The PDK used here is ASAP7 with modified .lib files: the timing, capacitance and power values were changed, while the .lef, .gds and wire RC files are unchanged. All results below are for the modified .lib, and differ from what the original PDK gives.

`src/rtl/down_timer.sv`:
```
// Loadable down-counter/timer with one-cycle done pulse and IDLE/RUN/DONE sequencing.
// Define DOWN_TIMER_AUTO_RELOAD_EN to restart from the reload value after each done pulse.
module down_timer #(
  parameter int WIDTH = 5
) (
  input  logic             clk,
  input  logic             rst,
  input  logic [WIDTH-1:0] data,
  input  logic             load,
  input  logic             start,
  input  logic             stop,
  input  logic             enable,
  output logic [WIDTH-1:0] count,
  output logic             busy,
  output logic             done,
  output logic             zero
);

  localparam logic [1:0] IDLE = 2'd0;
  localparam logic [1:0] RUN  = 2'd1;
  localparam logic [1:0] DONE = 2'd2;

  localparam logic [WIDTH-1:0] ONE = WIDTH'(1);

  logic [1:0]       state;
  logic [WIDTH-1:0] reload;

  // NOTE: sequential state uses non-blocking (<=) so every register samples pre-edge values.
  always_ff @(posedge clk) begin
    if (rst) begin
      state  <= IDLE;
      count  <= '0;
      reload <= '0;
    end else if (load) begin
      state  <= IDLE;
      count  <= data;
      reload <= data;
    end else if (stop) begin
      // In IDLE this is a no-op, but it still masks a coincident start.
      state <= IDLE;
    end else begin
      case (state)
        IDLE: begin
          if (start) state <= (count != '0) ? RUN : DONE;
        end
        RUN: begin
          if (enable && count != '0) begin
            count <= count - ONE;
            if (count == ONE) state <= DONE;
          end
        end
        DONE: begin
`ifdef DOWN_TIMER_AUTO_RELOAD_EN
          if (reload != '0) begin
            state <= RUN;
            count <= reload;
          end else begin
            state <= IDLE;
          end
`else
          state <= IDLE;
`endif
        end
        default: state <= IDLE;
      endcase
    end
  end

  assign busy = (state == RUN);
  assign done = (state == DONE);
  assign zero = (count == '0);

endmodule

```
`config.mk`:
```
export PLATFORM = asap7
export DESIGN_NAME = down_timer
export DESIGN_NICKNAME = d
export VERILOG_FILES = /design/src/rtl/down_timer.sv
export SDC_FILE = /design/constraint.sdc
export NUM_CORES = 1
export LEC_CHECK = 0
export ABC_AREA = 1
export BC_NLDM_LIB_FILES = /design/modified/asap7sc7p5t_AO_RVT_FF_nldm_211120.lib /design/modified/asap7sc7p5t_INVBUF_RVT_FF_nldm_220122.lib /design/modified/asap7sc7p5t_OA_RVT_FF_nldm_211120.lib /design/modified/asap7sc7p5t_SIMPLE_RVT_FF_nldm_211120.lib /design/modified/asap7sc7p5t_SEQ_RVT_FF_nldm_220123.lib
export BUFFER_PORTS_ARGS = -buffer_cell BUFx3_ASAP7_75t_R
export CAP_MARGIN = 20
export CORE_MARGIN = 1
export CORE_UTILIZATION = 35
export CORNER = BC
export CTS_CLUSTER_DIAMETER = 5
export DETAILED_ROUTE_END_ITERATION = 16
export GPL_TIMING_DRIVEN = 0
export RECOVER_POWER = 50
export SLEW_MARGIN = 20
export SYNTH_ARGS = -nofsm -noshare
export SYNTH_HDL_FRONTEND = slang
export SYNTH_SLANG_ARGS = --single-unit
```
`constraint.sdc`:
```
# times in ps, capacitances in fF
create_clock -name clk -period 257 [get_ports clk]
set_input_delay 0 -clock clk [delete_from_list [all_inputs] [get_ports clk]]
set_output_delay 0 -clock clk [all_outputs]
set_load 2 [all_outputs]
```
`asap7_excerpts/config.mk`:
```
# Excerpt of asap7/config.mk
# The design's config.mk overrides what is set with ?=.
export DONT_USE_CELLS          = *x1p*_ASAP7* *xp*_ASAP7*
export DONT_USE_CELLS          += SDF* ICG*
export IO_PLACER_H             ?= M4
export IO_PLACER_V             ?= M5
export MIN_ROUTING_LAYER       ?= M2
export MIN_CLK_ROUTING_LAYER   ?= M4
export MAX_ROUTING_LAYER       ?= M7
```
`asap7_excerpts/tech.lef`:
```
# Excerpt of asap7/lef/asap7_tech_1x_201209.lef
LAYER M1
  TYPE ROUTING ;
  DIRECTION VERTICAL ;
  PITCH 0.036 ;
  WIDTH 0.018 ;
END M1
LAYER M2
  TYPE ROUTING ;
  DIRECTION HORIZONTAL ;
  WIDTH 0.018 ;
  PITCH 0.045 0.036 ;
END M2
LAYER M3
  TYPE ROUTING ;
  DIRECTION VERTICAL ;
  PITCH 0.036 ;
  WIDTH 0.018 ;
END M3
LAYER M4
  TYPE ROUTING ;
  DIRECTION HORIZONTAL ;
  PITCH 0.048 ;
  WIDTH 0.024 ;
END M4
LAYER M5
  TYPE ROUTING ;
  DIRECTION VERTICAL ;
  PITCH 0.048 ;
  WIDTH 0.024 ;
END M5
LAYER M6
  TYPE ROUTING ;
  DIRECTION HORIZONTAL ;
  PITCH 0.064 ;
  WIDTH 0.032 ;
END M6
LAYER M7
  TYPE ROUTING ;
  DIRECTION VERTICAL ;
  PITCH 0.064 ;
  WIDTH 0.032 ;
  TYPE ROUTING ;
  DIRECTION VERTICAL ;
END M7
# Excerpt of asap7/lef/asap7sc7p5t_28_R_1x_220121a.lef
SITE asap7sc7p5t
  CLASS CORE ;
  SIZE 0.054 BY 0.270 ;
END asap7sc7p5t
```
`asap7_excerpts/setRC.tcl`:
```
# Excerpt of asap7/setRC.tcl
# kohm/um and fF/um, for estimates until the routed wires are extracted.
set_layer_rc -layer M2 -resistance 4.62311E-02 -capacitance 1.84542E-01
set_layer_rc -layer M3 -resistance 3.63251E-02 -capacitance 1.53955E-01
set_layer_rc -layer M4 -resistance 2.03083E-02 -capacitance 1.89434E-01
set_layer_rc -layer M5 -resistance 1.93005E-02 -capacitance 1.71593E-01
set_layer_rc -layer M6 -resistance 1.18619E-02 -capacitance 1.76146E-01
set_layer_rc -layer M7 -resistance 1.25311E-02 -capacitance 1.47030E-01
set_wire_rc -signal -resistance 3.23151E-02 -capacitance 1.73323E-01
set_wire_rc -clock -resistance 5.13971E-02 -capacitance 1.44549E-01
```
`asap7_excerpts/modified/cells.lib`:
```
/* modified .lib (not the original values) */
/* Excerpt of the modified library that the flow read. Cells: for some kinds of gate, the type with
   the most instances after synthesis (run 1). It also covers part of the worst setup path after
   layout (run 1). Delay tables are given for some arcs of that path, cut to the rows and columns
   near its slews and loads. The other tables are samples, cut to their first index points. All
   files have the units and conditions of the first. Other cells, attributes and tables are omitted.
   */
/* /design/modified/asap7sc7p5t_INVBUF_RVT_FF_nldm_220122.lib (modified) */
library (asap7sc7p5t_INVBUF_RVT_FF_nldm_211120) {
  delay_model : table_lookup;
  capacitive_load_unit (1,ff);
  leakage_power_unit : "1pW";
  time_unit : "1ps";
  voltage_unit : "1V";
  nom_voltage : 0.77;
  lu_table_template (delay_template_7x7_x1) {
    variable_1 : input_net_transition;
    variable_2 : total_output_net_capacitance;
  }
  cell (BUFx2_ASAP7_75t_R) {
    area : 0.0729;
    pin (Y) {
      direction : output;
      function : "A";
      timing () {
        related_pin : "A";
        timing_sense : positive_unate;
        timing_type : combinational;
        cell_fall (delay_template_7x7_x1) {
          index_1 ("10, 20");
          index_2 ("2.88, 5.76, 11.52");
          values ( \
            "20.0043, 24.3963, 32.4466", \
            "23.6401, 28.0352, 36.0366" \
          );
        }
      }
    }
    pin (A) {
      direction : input;
      capacitance : 0.767466;
    }
  }
  cell (BUFx6f_ASAP7_75t_R) {
    area : 0.1458;
    leakage_power () {
      value : 219.181;
    }
    pin (Y) {
      direction : output;
      function : "A";
    }
    pin (A) {
      direction : input;
      capacitance : 1.7731;
    }
  }
  cell (INVx1_ASAP7_75t_R) {
    area : 0.04374;
    leakage_power () {
      value : 29.6807;
    }
    pin (Y) {
      direction : output;
      function : "!A";
    }
    pin (A) {
      direction : input;
      capacitance : 0.902505;
    }
  }
  cell (INVx2_ASAP7_75t_R) {
    area : 0.05832;
    pin (Y) {
      direction : output;
      function : "!A";
      timing () {
        related_pin : "A";
        timing_sense : negative_unate;
        timing_type : combinational;
        cell_fall (delay_template_7x7_x1) {
          index_1 ("5, 10, 20");
          index_2 ("1.44, 2.88");
          values ( \
            "4.78746, 6.63873", \
            "5.98012, 8.23928", \
            "7.51979, 10.5348" \
          );
        }
      }
    }
    pin (A) {
      direction : input;
      capacitance : 1.74299;
    }
  }
}
/* /design/modified/asap7sc7p5t_OA_RVT_FF_nldm_211120.lib (modified) */
library (asap7sc7p5t_OA_RVT_FF_nldm_211120) {
  lu_table_template (delay_template_7x7_x1) {
    variable_1 : input_net_transition;
    variable_2 : total_output_net_capacitance;
  }
  power_lut_template (power_template_7x7_x1) {
    variable_1 : input_transition_time;
    variable_2 : total_output_net_capacitance;
  }
  cell (OAI21x1_ASAP7_75t_R) {
    area : 0.11664;
    leakage_power () {
      value : 88.8274;
    }
    pin (Y) {
      direction : output;
      function : "(!A1 * !A2) + (!B)";
      timing () {
        related_pin : "A2";
        timing_sense : negative_unate;
        timing_type : combinational;
        cell_rise (delay_template_7x7_x1) {
          index_1 ("10, 20, 40");
          index_2 ("0.72, 1.44, 2.88, 5.76, 11.52");
          values ( \
            "8.97288, 10.9155, 14.6998, 22.1891, 37.1043", \
            "10.8347, 13.0538, 17.145, 24.671, 39.5865", \
            "13.535, 16.2447, 20.985, 29.3699, 44.3276" \
          );
        }
      }
      internal_power () {
        related_pin : "B";
        when : "(!A1 * A2)";
        rise_power (power_template_7x7_x1) {
          index_1 ("5, 10, 20");
          index_2 ("0.72, 1.44, 2.88");
          values ( \
            "0.632147, 0.64437, 0.66137", \
            "0.617502, 0.624878, 0.640463", \
            "0.617677, 0.623275, 0.629107" \
          );
        }
      }
    }
    pin (A1) {
      direction : input;
      capacitance : 1.4127;
    }
    pin (A2) {
      direction : input;
      capacitance : 1.22997;
    }
    pin (B) {
      direction : input;
      capacitance : 1.57193;
    }
  }
}
/* /design/modified/asap7sc7p5t_SIMPLE_RVT_FF_nldm_211120.lib (modified) */
library (asap7sc7p5t_SIMPLE_RVT_FF_nldm_250407) {
  lu_table_template (delay_template_7x7) {
    variable_1 : input_net_transition;
    variable_2 : total_output_net_capacitance;
  }
  power_lut_template (power_template_7x7) {
    variable_1 : input_transition_time;
    variable_2 : total_output_net_capacitance;
  }
  cell (AND2x2_ASAP7_75t_R) {
    area : 0.08748;
    cell_leakage_power : 58.4893;
    leakage_power () {
      value : 58.4893;
    }
    pin (Y) {
      direction : output;
      function : "(A * B)";
      timing () {
        related_pin : "A";
        timing_sense : positive_unate;
        timing_type : combinational;
        cell_rise (delay_template_7x7) {
          index_1 ("5, 10");
          index_2 ("1.44, 2.88");
          values ( \
            "17.2986, 20.2606", \
            "18.4532, 21.4124" \
          );
        }
      }
    }
    pin (A) {
      direction : input;
      capacitance : 0.791738;
    }
    pin (B) {
      direction : input;
      capacitance : 0.807815;
    }
  }
  cell (NAND2x1_ASAP7_75t_R) {
    area : 0.08748;
    cell_leakage_power : 56.9578;
    leakage_power () {
      value : 56.9578;
    }
    pin (Y) {
      direction : output;
      function : "(!A) + (!B)";
    }
    pin (A) {
      direction : input;
      capacitance : 1.2732;
    }
    pin (B) {
      direction : input;
      capacitance : 1.27505;
    }
  }
  cell (NAND2x2_ASAP7_75t_R) {
    area : 0.1458;
    pin (Y) {
      direction : output;
      function : "(!A) + (!B)";
      timing () {
        related_pin : "A";
        timing_sense : negative_unate;
        timing_type : combinational;
        cell_rise (delay_template_7x7) {
          index_1 ("20, 40, 80");
          index_2 ("5.76, 11.52");
          values ( \
            "23.271, 32.8786", \
            "30.8317, 41.5611", \
            "41.6625, 55.7209" \
          );
        }
      }
    }
    pin (A) {
      direction : input;
      capacitance : 2.47693;
    }
    pin (B) {
      direction : input;
      capacitance : 2.62168;
    }
  }
  cell (NOR2x1_ASAP7_75t_R) {
    area : 0.08748;
    cell_leakage_power : 29.8174;
    leakage_power () {
      value : 29.8174;
    }
    pin (Y) {
      direction : output;
      function : "(!A * !B)";
      timing () {
        related_pin : "B";
        timing_sense : negative_unate;
        timing_type : combinational;
        cell_fall (delay_template_7x7) {
          index_1 ("20, 40, 80, 160");
          index_2 ("0.72, 1.44, 2.88");
          values ( \
            "8.10547, 10.5124, 14.3615", \
            "10.2269, 13.3555, 18.4068", \
            "13.0334, 17.1496, 23.7899", \
            "16.7903, 22.2171, 30.8928" \
          );
        }
      }
      internal_power () {
        related_pin : "B";
        rise_power (power_template_7x7) {
          index_1 ("5, 10, 20");
          index_2 ("0.72, 1.44");
          values ( \
            "0.751782, 0.769156", \
            "0.732466, 0.746874", \
            "0.729053, 0.736363" \
          );
        }
      }
    }
    pin (A) {
      direction : input;
      capacitance : 1.45985;
    }
    pin (B) {
      direction : input;
      capacitance : 1.47961;
    }
  }
  cell (NOR3x2_ASAP7_75t_R) {
    area : 0.2916;
    pin (Y) {
      direction : output;
      function : "(!A * !B * !C)";
      timing () {
        related_pin : "A";
        timing_sense : negative_unate;
        timing_type : combinational;
        cell_fall (delay_template_7x7) {
          index_1 ("20, 40, 80");
          index_2 ("5.76, 11.52");
          values ( \
            "15.5427, 21.9868", \
            "19.7594, 27.5668", \
            "25.4687, 35.6478" \
          );
        }
      }
    }
    pin (A) {
      direction : input;
      capacitance : 3.88663;
    }
    pin (B) {
      direction : input;
      capacitance : 3.79949;
    }
    pin (C) {
      direction : input;
      capacitance : 3.52672;
    }
  }
  cell (OR2x2_ASAP7_75t_R) {
    area : 0.08748;
    cell_leakage_power : 92.9151;
    leakage_power () {
      value : 92.9151;
    }
    pin (Y) {
      direction : output;
      function : "(A) + (B)";
      timing () {
        related_pin : "A";
        timing_sense : positive_unate;
        timing_type : combinational;
        cell_rise (delay_template_7x7) {
          index_1 ("5, 10");
          index_2 ("1.44, 2.88, 5.76");
          values ( \
            "12.9982, 15.1415, 18.9199", \
            "14.4184, 16.5562, 20.3416" \
          );
        }
      }
    }
    pin (A) {
      direction : input;
      capacitance : 0.683202;
    }
    pin (B) {
      direction : input;
      capacitance : 0.68073;
    }
  }
  cell (XNOR2x2_ASAP7_75t_R) {
    area : 0.16038;
    cell_leakage_power : 83.3571;
    leakage_power () {
      value : 83.3571;
    }
    pin (Y) {
      direction : output;
      function : "(A * B) + (!A * !B)";
      timing () {
        related_pin : "A";
        timing_sense : non_unate;
        timing_type : combinational;
        cell_rise (delay_template_7x7) {
          index_1 ("5, 10");
          index_2 ("1.44, 2.88, 5.76");
          values ( \
            "21.5647, 23.9228, 28.1564", \
            "22.7663, 25.13, 29.3594" \
          );
        }
      }
    }
    pin (A) {
      direction : input;
      capacitance : 1.46102;
    }
    pin (B) {
      direction : input;
      capacitance : 1.36936;
    }
  }
}
/* /design/modified/asap7sc7p5t_SEQ_RVT_FF_nldm_220123.lib (modified) */
library (asap7sc7p5t_SEQ_RVT_FF_nldm_220123) {
  lu_table_template (delay_template_7x7) {
    variable_1 : input_net_transition;
    variable_2 : total_output_net_capacitance;
  }
  power_lut_template (passive_power_template_7x1) {
    variable_1 : input_transition_time;
  }
  cell (DFFHQNx1_ASAP7_75t_R) {
    area : 0.2916;
    leakage_power () {
      value : 141.656;
    }
    pin (QN) {
      direction : output;
      function : "IQN";
      timing () {
        related_pin : "CLK";
        timing_sense : non_unate;
        timing_type : rising_edge;
        cell_fall (delay_template_7x7) {
          index_1 ("5, 10, 20");
          index_2 ("0.72, 1.44");
          values ( \
            "28.9989, 32.2101", \
            "30.3714, 33.5854", \
            "32.8149, 36.0298" \
          );
        }
      }
    }
    pin (CLK) {
      direction : input;
      capacitance : 0.657733;
      internal_power () {
        when : "(!D * !QN)";
        fall_power (passive_power_template_7x1) {
          index_1 ("5, 10, 20");
          values ( \
            "1.05841, 1.04987, 1.04226" \
          );
        }
      }
    }
    pin (D) {
      direction : input;
      capacitance : 0.782901;
    }
    ff (IQN,IQNN) {
      clocked_on : "CLK";
      next_state : "!D";
    }
  }
}
```
Results with the modified .lib:
Use of the excerpt's cells after synthesis (run 1)
{ "synth_cells_by_type": {"columns": ["cell", "n", "area_um2"], "rows": [
  ["OAI21x1", 16, 1.866],
  ["INVx1", 13, 0.569],
  ["NOR2x1", 12, 1.050],
  ["DFFHQNx1", 7, 2.041],
  ["NAND2x1", 6, 0.525],
  ["NAND2x2", 2, 0.292],
  ["AND2x2", 2, 0.175],
  ["OR2x2", 2, 0.175],
  ["INVx2", 2, 0.117],
  ["NOR3x2", 1, 0.292],
  ["XNOR2x2", 1, 0.160],
  ["BUFx6f", 1, 0.146],
  ["types not in the excerpt (11)", 13, 1.706],
  ["all cells", 78, 9.112]
]} }

Slew, load and delay along the final worst setup path (run 1)
Extracted parasitics: loads include the wires, and delays are computed at the effective capacitance, not at the whole load.
{ "layout_launch": {"kind": "reg-to-reg", "launch_clock_arrival_ps": 33.8} }
{ "layout_arcs": {"columns": ["cell", "arc", "edges", "input_wire_delay_ps", "in_slew_ps", "output_load_fF", "arc_delay_ps"], "rows": [
  ["DFFHQNx1", "CLK -> QN", "rise -> fall", 0.0, 15.1, 0.81, 32.0],
  ["BUFx2", "A -> Y", "fall -> fall", 0.1, 11.9, 8.65, 28.6],
  ["NAND2x2", "A -> Y", "fall -> rise", 1.0, 30.2, 9.70, 33.7],
  ["NOR3x2", "A -> Y", "rise -> fall", 1.0, 47.7, 9.31, 25.0],
  ["OAI21x1", "A2 -> Y", "fall -> rise", 1.5, 34.5, 10.24, 39.1],
  ["NOR2x1", "B -> Y", "rise -> fall", 1.3, 69.2, 1.32, 15.4],
  ["OAI21x1", "A2 -> Y", "fall -> rise", 0.1, 18.6, 0.80, 10.8],
  ["BUFx2", "A -> Y", "rise -> rise", 0.1, 12.7, 1.80, 18.2],
  ["INVx2", "A -> Y", "rise -> fall", 0.1, 10.1, 0.85, 5.1]
]} }
{ "layout_capture": {"arrival_ps": 246.9, "t_required_ps": 289.9, "path_slack_ps": 43.0} }

Results with the modified .lib:
==> results of run 1 <==
-- through the flow --
step           hold slack [ps]  cell area, um2  instances
4_1_cts                  0.501            12.5        143
2_1_floorplan             12.8            9.11         78
3_5_place_dp              30.1            11.6        131
3_3_place_gp              30.1            11.6        131
5_1_grt                   1.65            12.4        143
6_report                 0.940            12.4        143
-- routing by layer --
layer	global-route usage	routed length, um	vias up
M1	-	-	298
M2	0.0959	63	344
M3	0.0722	66	25
M4	0.0159	11	10
M5	0.0256	8	0
M6	0	0	0
M7	0	0	-
-- worst register-to-register path, stage delays in order (launching register included) --
cell	delay [ps]
DFFHQNx1	32
BUFx2	29
NAND2x2	35
NOR3x2	26
OAI21x1	41
NOR2x1	17
OAI21x1	11
BUFx2	18
INVx2	5
-- timing repair --
item	4_1_cts	5_1_grt
hold buffers	8	0
resized for setup	0	0
hold endpoints to repair	5	0
setup endpoints to repair	0	0
-- power by group through the flow --
| stage | registers (mW) | clock network [mW] | logic [mW] |
|---|---|---|---|
| 6_report | 0.0681 | 0.0440 | 0.0671 |
| 5_1_grt | 0.0682 | 0.0464 | 0.0697 |
| 4_1_cts | 0.0683 | 0.0446 | 0.0692 |
| 3_5_place_dp | 0.0702 | 0 | 0.0655 |
| 3_3_place_gp | 0.0702 | 0 | 0.0652 |
| 2_1_floorplan | 0.0701 | 0 | 0.0513 |
-- kinds of logic after synthesis --
logic type | synth area share
AOI/OAI and AO/OA | 0.243
xor gates and xnor gates | 0.0176
buffers and inverters | 0.134
DFF | 0.224
and+or+nand+nor | 0.381
-- final timing paths --
path	startpoint	end	cells past startpoint
max reg2reg	count[0]	count[0]	8
min	start	state[0]	5
min reg2reg	count[3]	count[3]	3
max	count[0]	count[0]	8
-- final cells by class --
class                           count  area share
Tap cell                           36      0.0848
Clock buffer                        4      0.0236
Inverter                           17      0.0777
Timing Repair Buffer               25       0.161
Buffer                              2      0.0153
Multi-Input combinational cell     52       0.472
Sequential cell                     7       0.165
-- cells in the final DEF, fill, tap and decap left out, types with 6 or more instances in the layout --
cell type and n:
NAND2x1 6, NOR2x1 12, BUFx2 18, DFFHQNx1 7
BUFx3 12, OAI21x1 16, INVx1 13
-- registers in the layout, indices dropped and copies added, names as in the netlist --
register	flops
count	5
state	2
==> results.cfg, run 1 <==
[yosys]
postSynthAreaPerCell_um2 = 0.117
ys_async_sr_fraction = 0
synthTopCellsByArea = DFFHQNx1 (22%), OAI21x1 (20%), NOR2x1 (12%), INVx1 (6.2%), NAND2x1 (5.8%)
synth_top_area_cell = DFFHQNx1
synth_seq_cells = 7
netlist_area_um2 = 9.11
synth_top_area_frac = 0.224
ys.flop_type = DFFHQNx1
seq_area_frac_synth = 0.224
ys_warn_count = 1
synth_cell_type_count = 23
synth_nets = 89
synthCells = 78
yosys-top-cells-count = OAI21x1 (16), INVx1 (13), NOR2x1 (12), DFFHQNx1 (7), NAND2x1 (6)
synth_most_common_cell = OAI21x1

[grt]
grt_pass1_vias = 716
gr-total-overflow = 0
grtUsageTotal = 0.0423
grt_max_degree = 10
grt_pass1_wl_um = 271

[floorplanning]
core.rowCount = 18
ios = 19
die_w_um = 7.10
design.die.area_um2 = 50.4
start_util = 0.369
coreArea_um2 = 24.7
die_y_um = 7.10

[clock_network]
cts_setup_buffers = 0
clockRootBuffer = BUFx2
clk_latency_ps = 35
path_clk_slew_ps = 17
tritoncts = done
cts_sinks = 7
h-tree-depth = 1
cts_buffers = 3
cts_max_path_buffers = 2

[sta]
setup_viol_count_final = 0
worst_slew_pin_slew_ps = 69.3
setup_tns_ps = 0
period_share = 0.833
hold_viol = 0
rsz0062_at_grt = no
period_needed_ps = 214
slew_viol_final = 0
relSlewSlack = 0.783
setup_ws_ps = 43.0
clock_skew_ps = 2.27
max_freq_mhz = 4670

[pwr]
cellLeakagePower_nw = 6.04
power_density_nw_per_um2 = 14500
p_int_uw = 119
pwr-share-comb = 0.375
power.total_uw = 179
swShare = 0.337
pwr-share-clk = 0.245
share_seq_of_total_power = 0.380
ir_drop_mv = 5.45
power_switching_uw = 60.5

[place]
gp_congestion = 0.458
dp.final_hpwl_um = 128
pre_cts_slack_ps = 63.0
io_buffer_count = 17

[run_status]
outcome = finished, final reports clean

[final_layout]
fin_nets = 119
n_antenna_cell = 0
drive_above_1_share = 0.439
fin_util = 0.502
areaGrowthSynthToFinish_pct = 35.8
multi_input_area_um2 = 5.85
seq_area_um2 = 2.04
nFillCells = 150

[critical_path]
arrival_ps = 247
crit_chain = BUFx2 > NAND2x2 > NOR3x2 > OAI21x1 > NOR2x1 > OAI21x1 > BUFx2 > INVx2
worst_setup_path_start_kind = flop
crit_path_max_fanout = 7
slowest_stage = OAI21x1
critical_path_class = reg -> reg
crit_family = simple AND/OR/NAND/NOR gates
critPathMaxStageDelay_ps = 39
critical_path_buf_inv_count = 3
end_kind = flop
r2r_setup_slack_ps = 43
cp.required_ps = 290

[drt]
drt-wirelength-per-cell_um = 1.04
avgViaCountPerCell = 4.73
num_vias = 677
drt_pass1_iterations = 2
drt_iter0_drc = 22
antenna_left = 0
routed_wl_um = 149
drcViolationCount = 0

[min_path]
worst_hold_path_type = in -> reg

[flow_run]
cap_violations = 0
No activity file was read; power rests on OpenSTA's default activity.
==> inputs of run 2 (changes only) <==
--- a/config.mk
+++ b/config.mk
@@ -5,7 +5,7 @@
 export SDC_FILE = /design/constraint.sdc
 export NUM_CORES = 1
 export LEC_CHECK = 0
-export ABC_AREA = 1
+export ABC_AREA = 0
 export BC_NLDM_LIB_FILES = /design/modified/asap7sc7p5t_AO_RVT_FF_nldm_211120.lib /design/modified/asap7sc7p5t_INVBUF_RVT_FF_nldm_220122.lib /design/modified/asap7sc7p5t_OA_RVT_FF_nldm_211120.lib /design/modified/asap7sc7p5t_SIMPLE_RVT_FF_nldm_211120.lib /design/modified/asap7sc7p5t_SEQ_RVT_FF_nldm_220123.lib
 export BUFFER_PORTS_ARGS = -buffer_cell BUFx3_ASAP7_75t_R
 export CAP_MARGIN = 20
==> constraint.sdc (replaced) <==
# times in ps, capacitances in fF
create_clock -name clk -period 180 [get_ports clk]
set_input_delay 0 -clock clk [delete_from_list [all_inputs] [get_ports clk]]
set_output_delay 0 -clock clk [all_outputs]
set_load 2 [all_outputs]
Results with the modified .lib:
==> results.cfg, run 2 <==
[run_status]
outcome = finished, final reports clean

[yosys]
postSynthAreaPerCell_um2 = 0.122
netlist_area_um2 = 7.35
synthTopCellsByArea = DFFHQNx1 (28%), INVx1 (7.1%), OA31x2 (6.0%), OA21x2 (5.6%), AND4x2 (4.8%)
synth_cell_type_count = 23
synth_most_common_cell = INVx1
seq_area_frac_synth = 0.278
synthCells = 60
ys_warn_count = 1
ys_async_sr_fraction = 0
synth_nets = 71
synth_seq_cells = 7
yosys-top-cells-count = INVx1 (12), DFFHQNx1 (7), OA21x2 (4)
ys.flop_type = DFFHQNx1
synth_top_area_frac = 0.278
synth_top_area_cell = DFFHQNx1

[sta]
setup_viol_count_final = 0
worst_slew_pin_slew_ps = 64.9
rsz0062_at_grt = yes
setup_tns_ps = 0
clock_skew_ps = 2.38
max_freq_mhz = 5560
hold_viol = 0
relSlewSlack = 0.797
period_needed_ps = 180
holdWs_ps = 0.0152
period_share = 0.998
slew_viol_final = 0

[place]
io_buffer_count = 17
gp_congestion = 0.462
place_inst = 109
dp.final_hpwl_um = 120
placed_area_um2 = 9.78

[grt]
grt_pass1_vias = 679
grt_pass1_wl_um = 252
grtUsageTotal = 0.0459
grt_max_degree = 10
gr-total-overflow = 0

[floorplanning]
ios = 19
start_util = 0.375
design.die.area_um2 = 43.3
core.rowCount = 16
die_y_um = 6.58
coreArea_um2 = 19.6
die_w_um = 6.58

[drt]
routed_wl_um = 152
antenna_left = 0
drt_pass1_iterations = 2
num_vias = 662
drt-wirelength-per-cell_um = 1.23
drcViolationCount = 0
drt_iter0_drc = 8
avgViaCountPerCell = 5.34

[pwr]
power.total_uw = 249
ir_drop_mv = 5.26
cellLeakagePower_nw = 5.54
power_density_nw_per_um2 = 22700

[critical_path]
critical_path_buf_inv_count = 0
critPathMaxStageDelay_ps = 46
end_kind = flop
crit_chain = AND5x2 > OR5x1 > NAND3x1 > AND4x2
crit_family = simple AND/OR/NAND/NOR gates
worst_setup_path_start_kind = flop
arrival_ps = 207
cp.required_ps = 207
crit_path_max_fanout = 4
slowest_stage = DFFHQNx2
critical_path_class = reg -> reg

[final_layout]
n_antenna_cell = 0
areaGrowthSynthToFinish_pct = 49.4
stdcell_area_um2 = 11.0
mostFrequentLayoutCell = BUFx3
regMostFlops = count
largest_register_ffs = 5
fin_cells = 124
fin_nets = 104
largestRegisters = count: 5 flops, state: 2 flops
layout_common_cells = BUFx3 (24), INVx1 (11), BUFx2 (10), DFFHQNx2 (5), OA21x2 (4)
drive_above_1_share = 0.587

[clock_network]
clk_latency_ps = 35
path_clk_slew_ps = 16
tritoncts = done
cts_sinks = 7
cts_buffers = 3
cts_max_path_buffers = 2
h-tree-depth = 1
clockRootBuffer = BUFx2

[min_path]
worst_hold_path_type = in -> reg

[flow_run]
cap_violations = 0
## run 2: what timing repair did
action	4_1_cts	5_1_grt
endpoints found under the setup margin	4	3
setup buffers	5	2
pin swaps	2	4
hold buffers	5	0
resized for setup	3	2
hold endpoints to repair	7	0
## run 2: cell families after synthesis
| family | share of synthesized area |
|---|---|
| AO/OA/AOI/OAI | 0.258 |
| buffers and inverters | 0.101 |
| flip-flops | 0.278 |
| AND/OR/NAND/NOR | 0.363 |
## run 2: metal layers
| layer | track usage | routed length, um |
|---|---|---|
| M2 | 0.0933 | 64 |
| M3 | 0.0838 | 64 |
| M4 | 0.0267 | 17 |
| M5 | 0.0223 | 6 |
| M6 | 0 | 0 |
| M7 | 0 | 0 |
## run 2: where the power goes
| group | leakage [nW] | switching (mW) | total (mW) | internal [mW] |
|---|---|---|---|---|
| combinational | 4.13 | 0.0330 | 0.0862 | 0.0532 |
| sequential | 1.26 | 0.00698 | 0.100 | 0.0931 |
| clock | 0.146 | 0.0282 | 0.0625 | 0.0342 |
## run 2: final timing paths
check | from | end | slack [ps] | cells past startpoint
hold reg to reg | state[1] | state[0] | 51 | 1
hold / removal | load | count[0] | 0.02 | 2
setup / recovery | count[4] | count[3] | 0.3 | 4
setup reg to reg | count[4] | count[3] | 0.3 | 4
## run 2: area by class of cell
class	count	area [um2]
multi-input combinational	39	4.56
tap	32	0.933
timing repair buffer	29	2.46
clock buffer	4	0.292
buffer	1	0.0729
inverter	12	0.539
fill	116	8.62
sequential	7	2.11
## run 2: per-stage QoR
stage          utilization  setup slack, ps
2_1_floorplan            -            -13.2
3_3_place_gp         0.499            -16.3
3_5_place_dp         0.499            -16.2
4_1_cts              0.557            -2.72
5_1_grt              0.560            -2.80
6_report             0.560            0.292
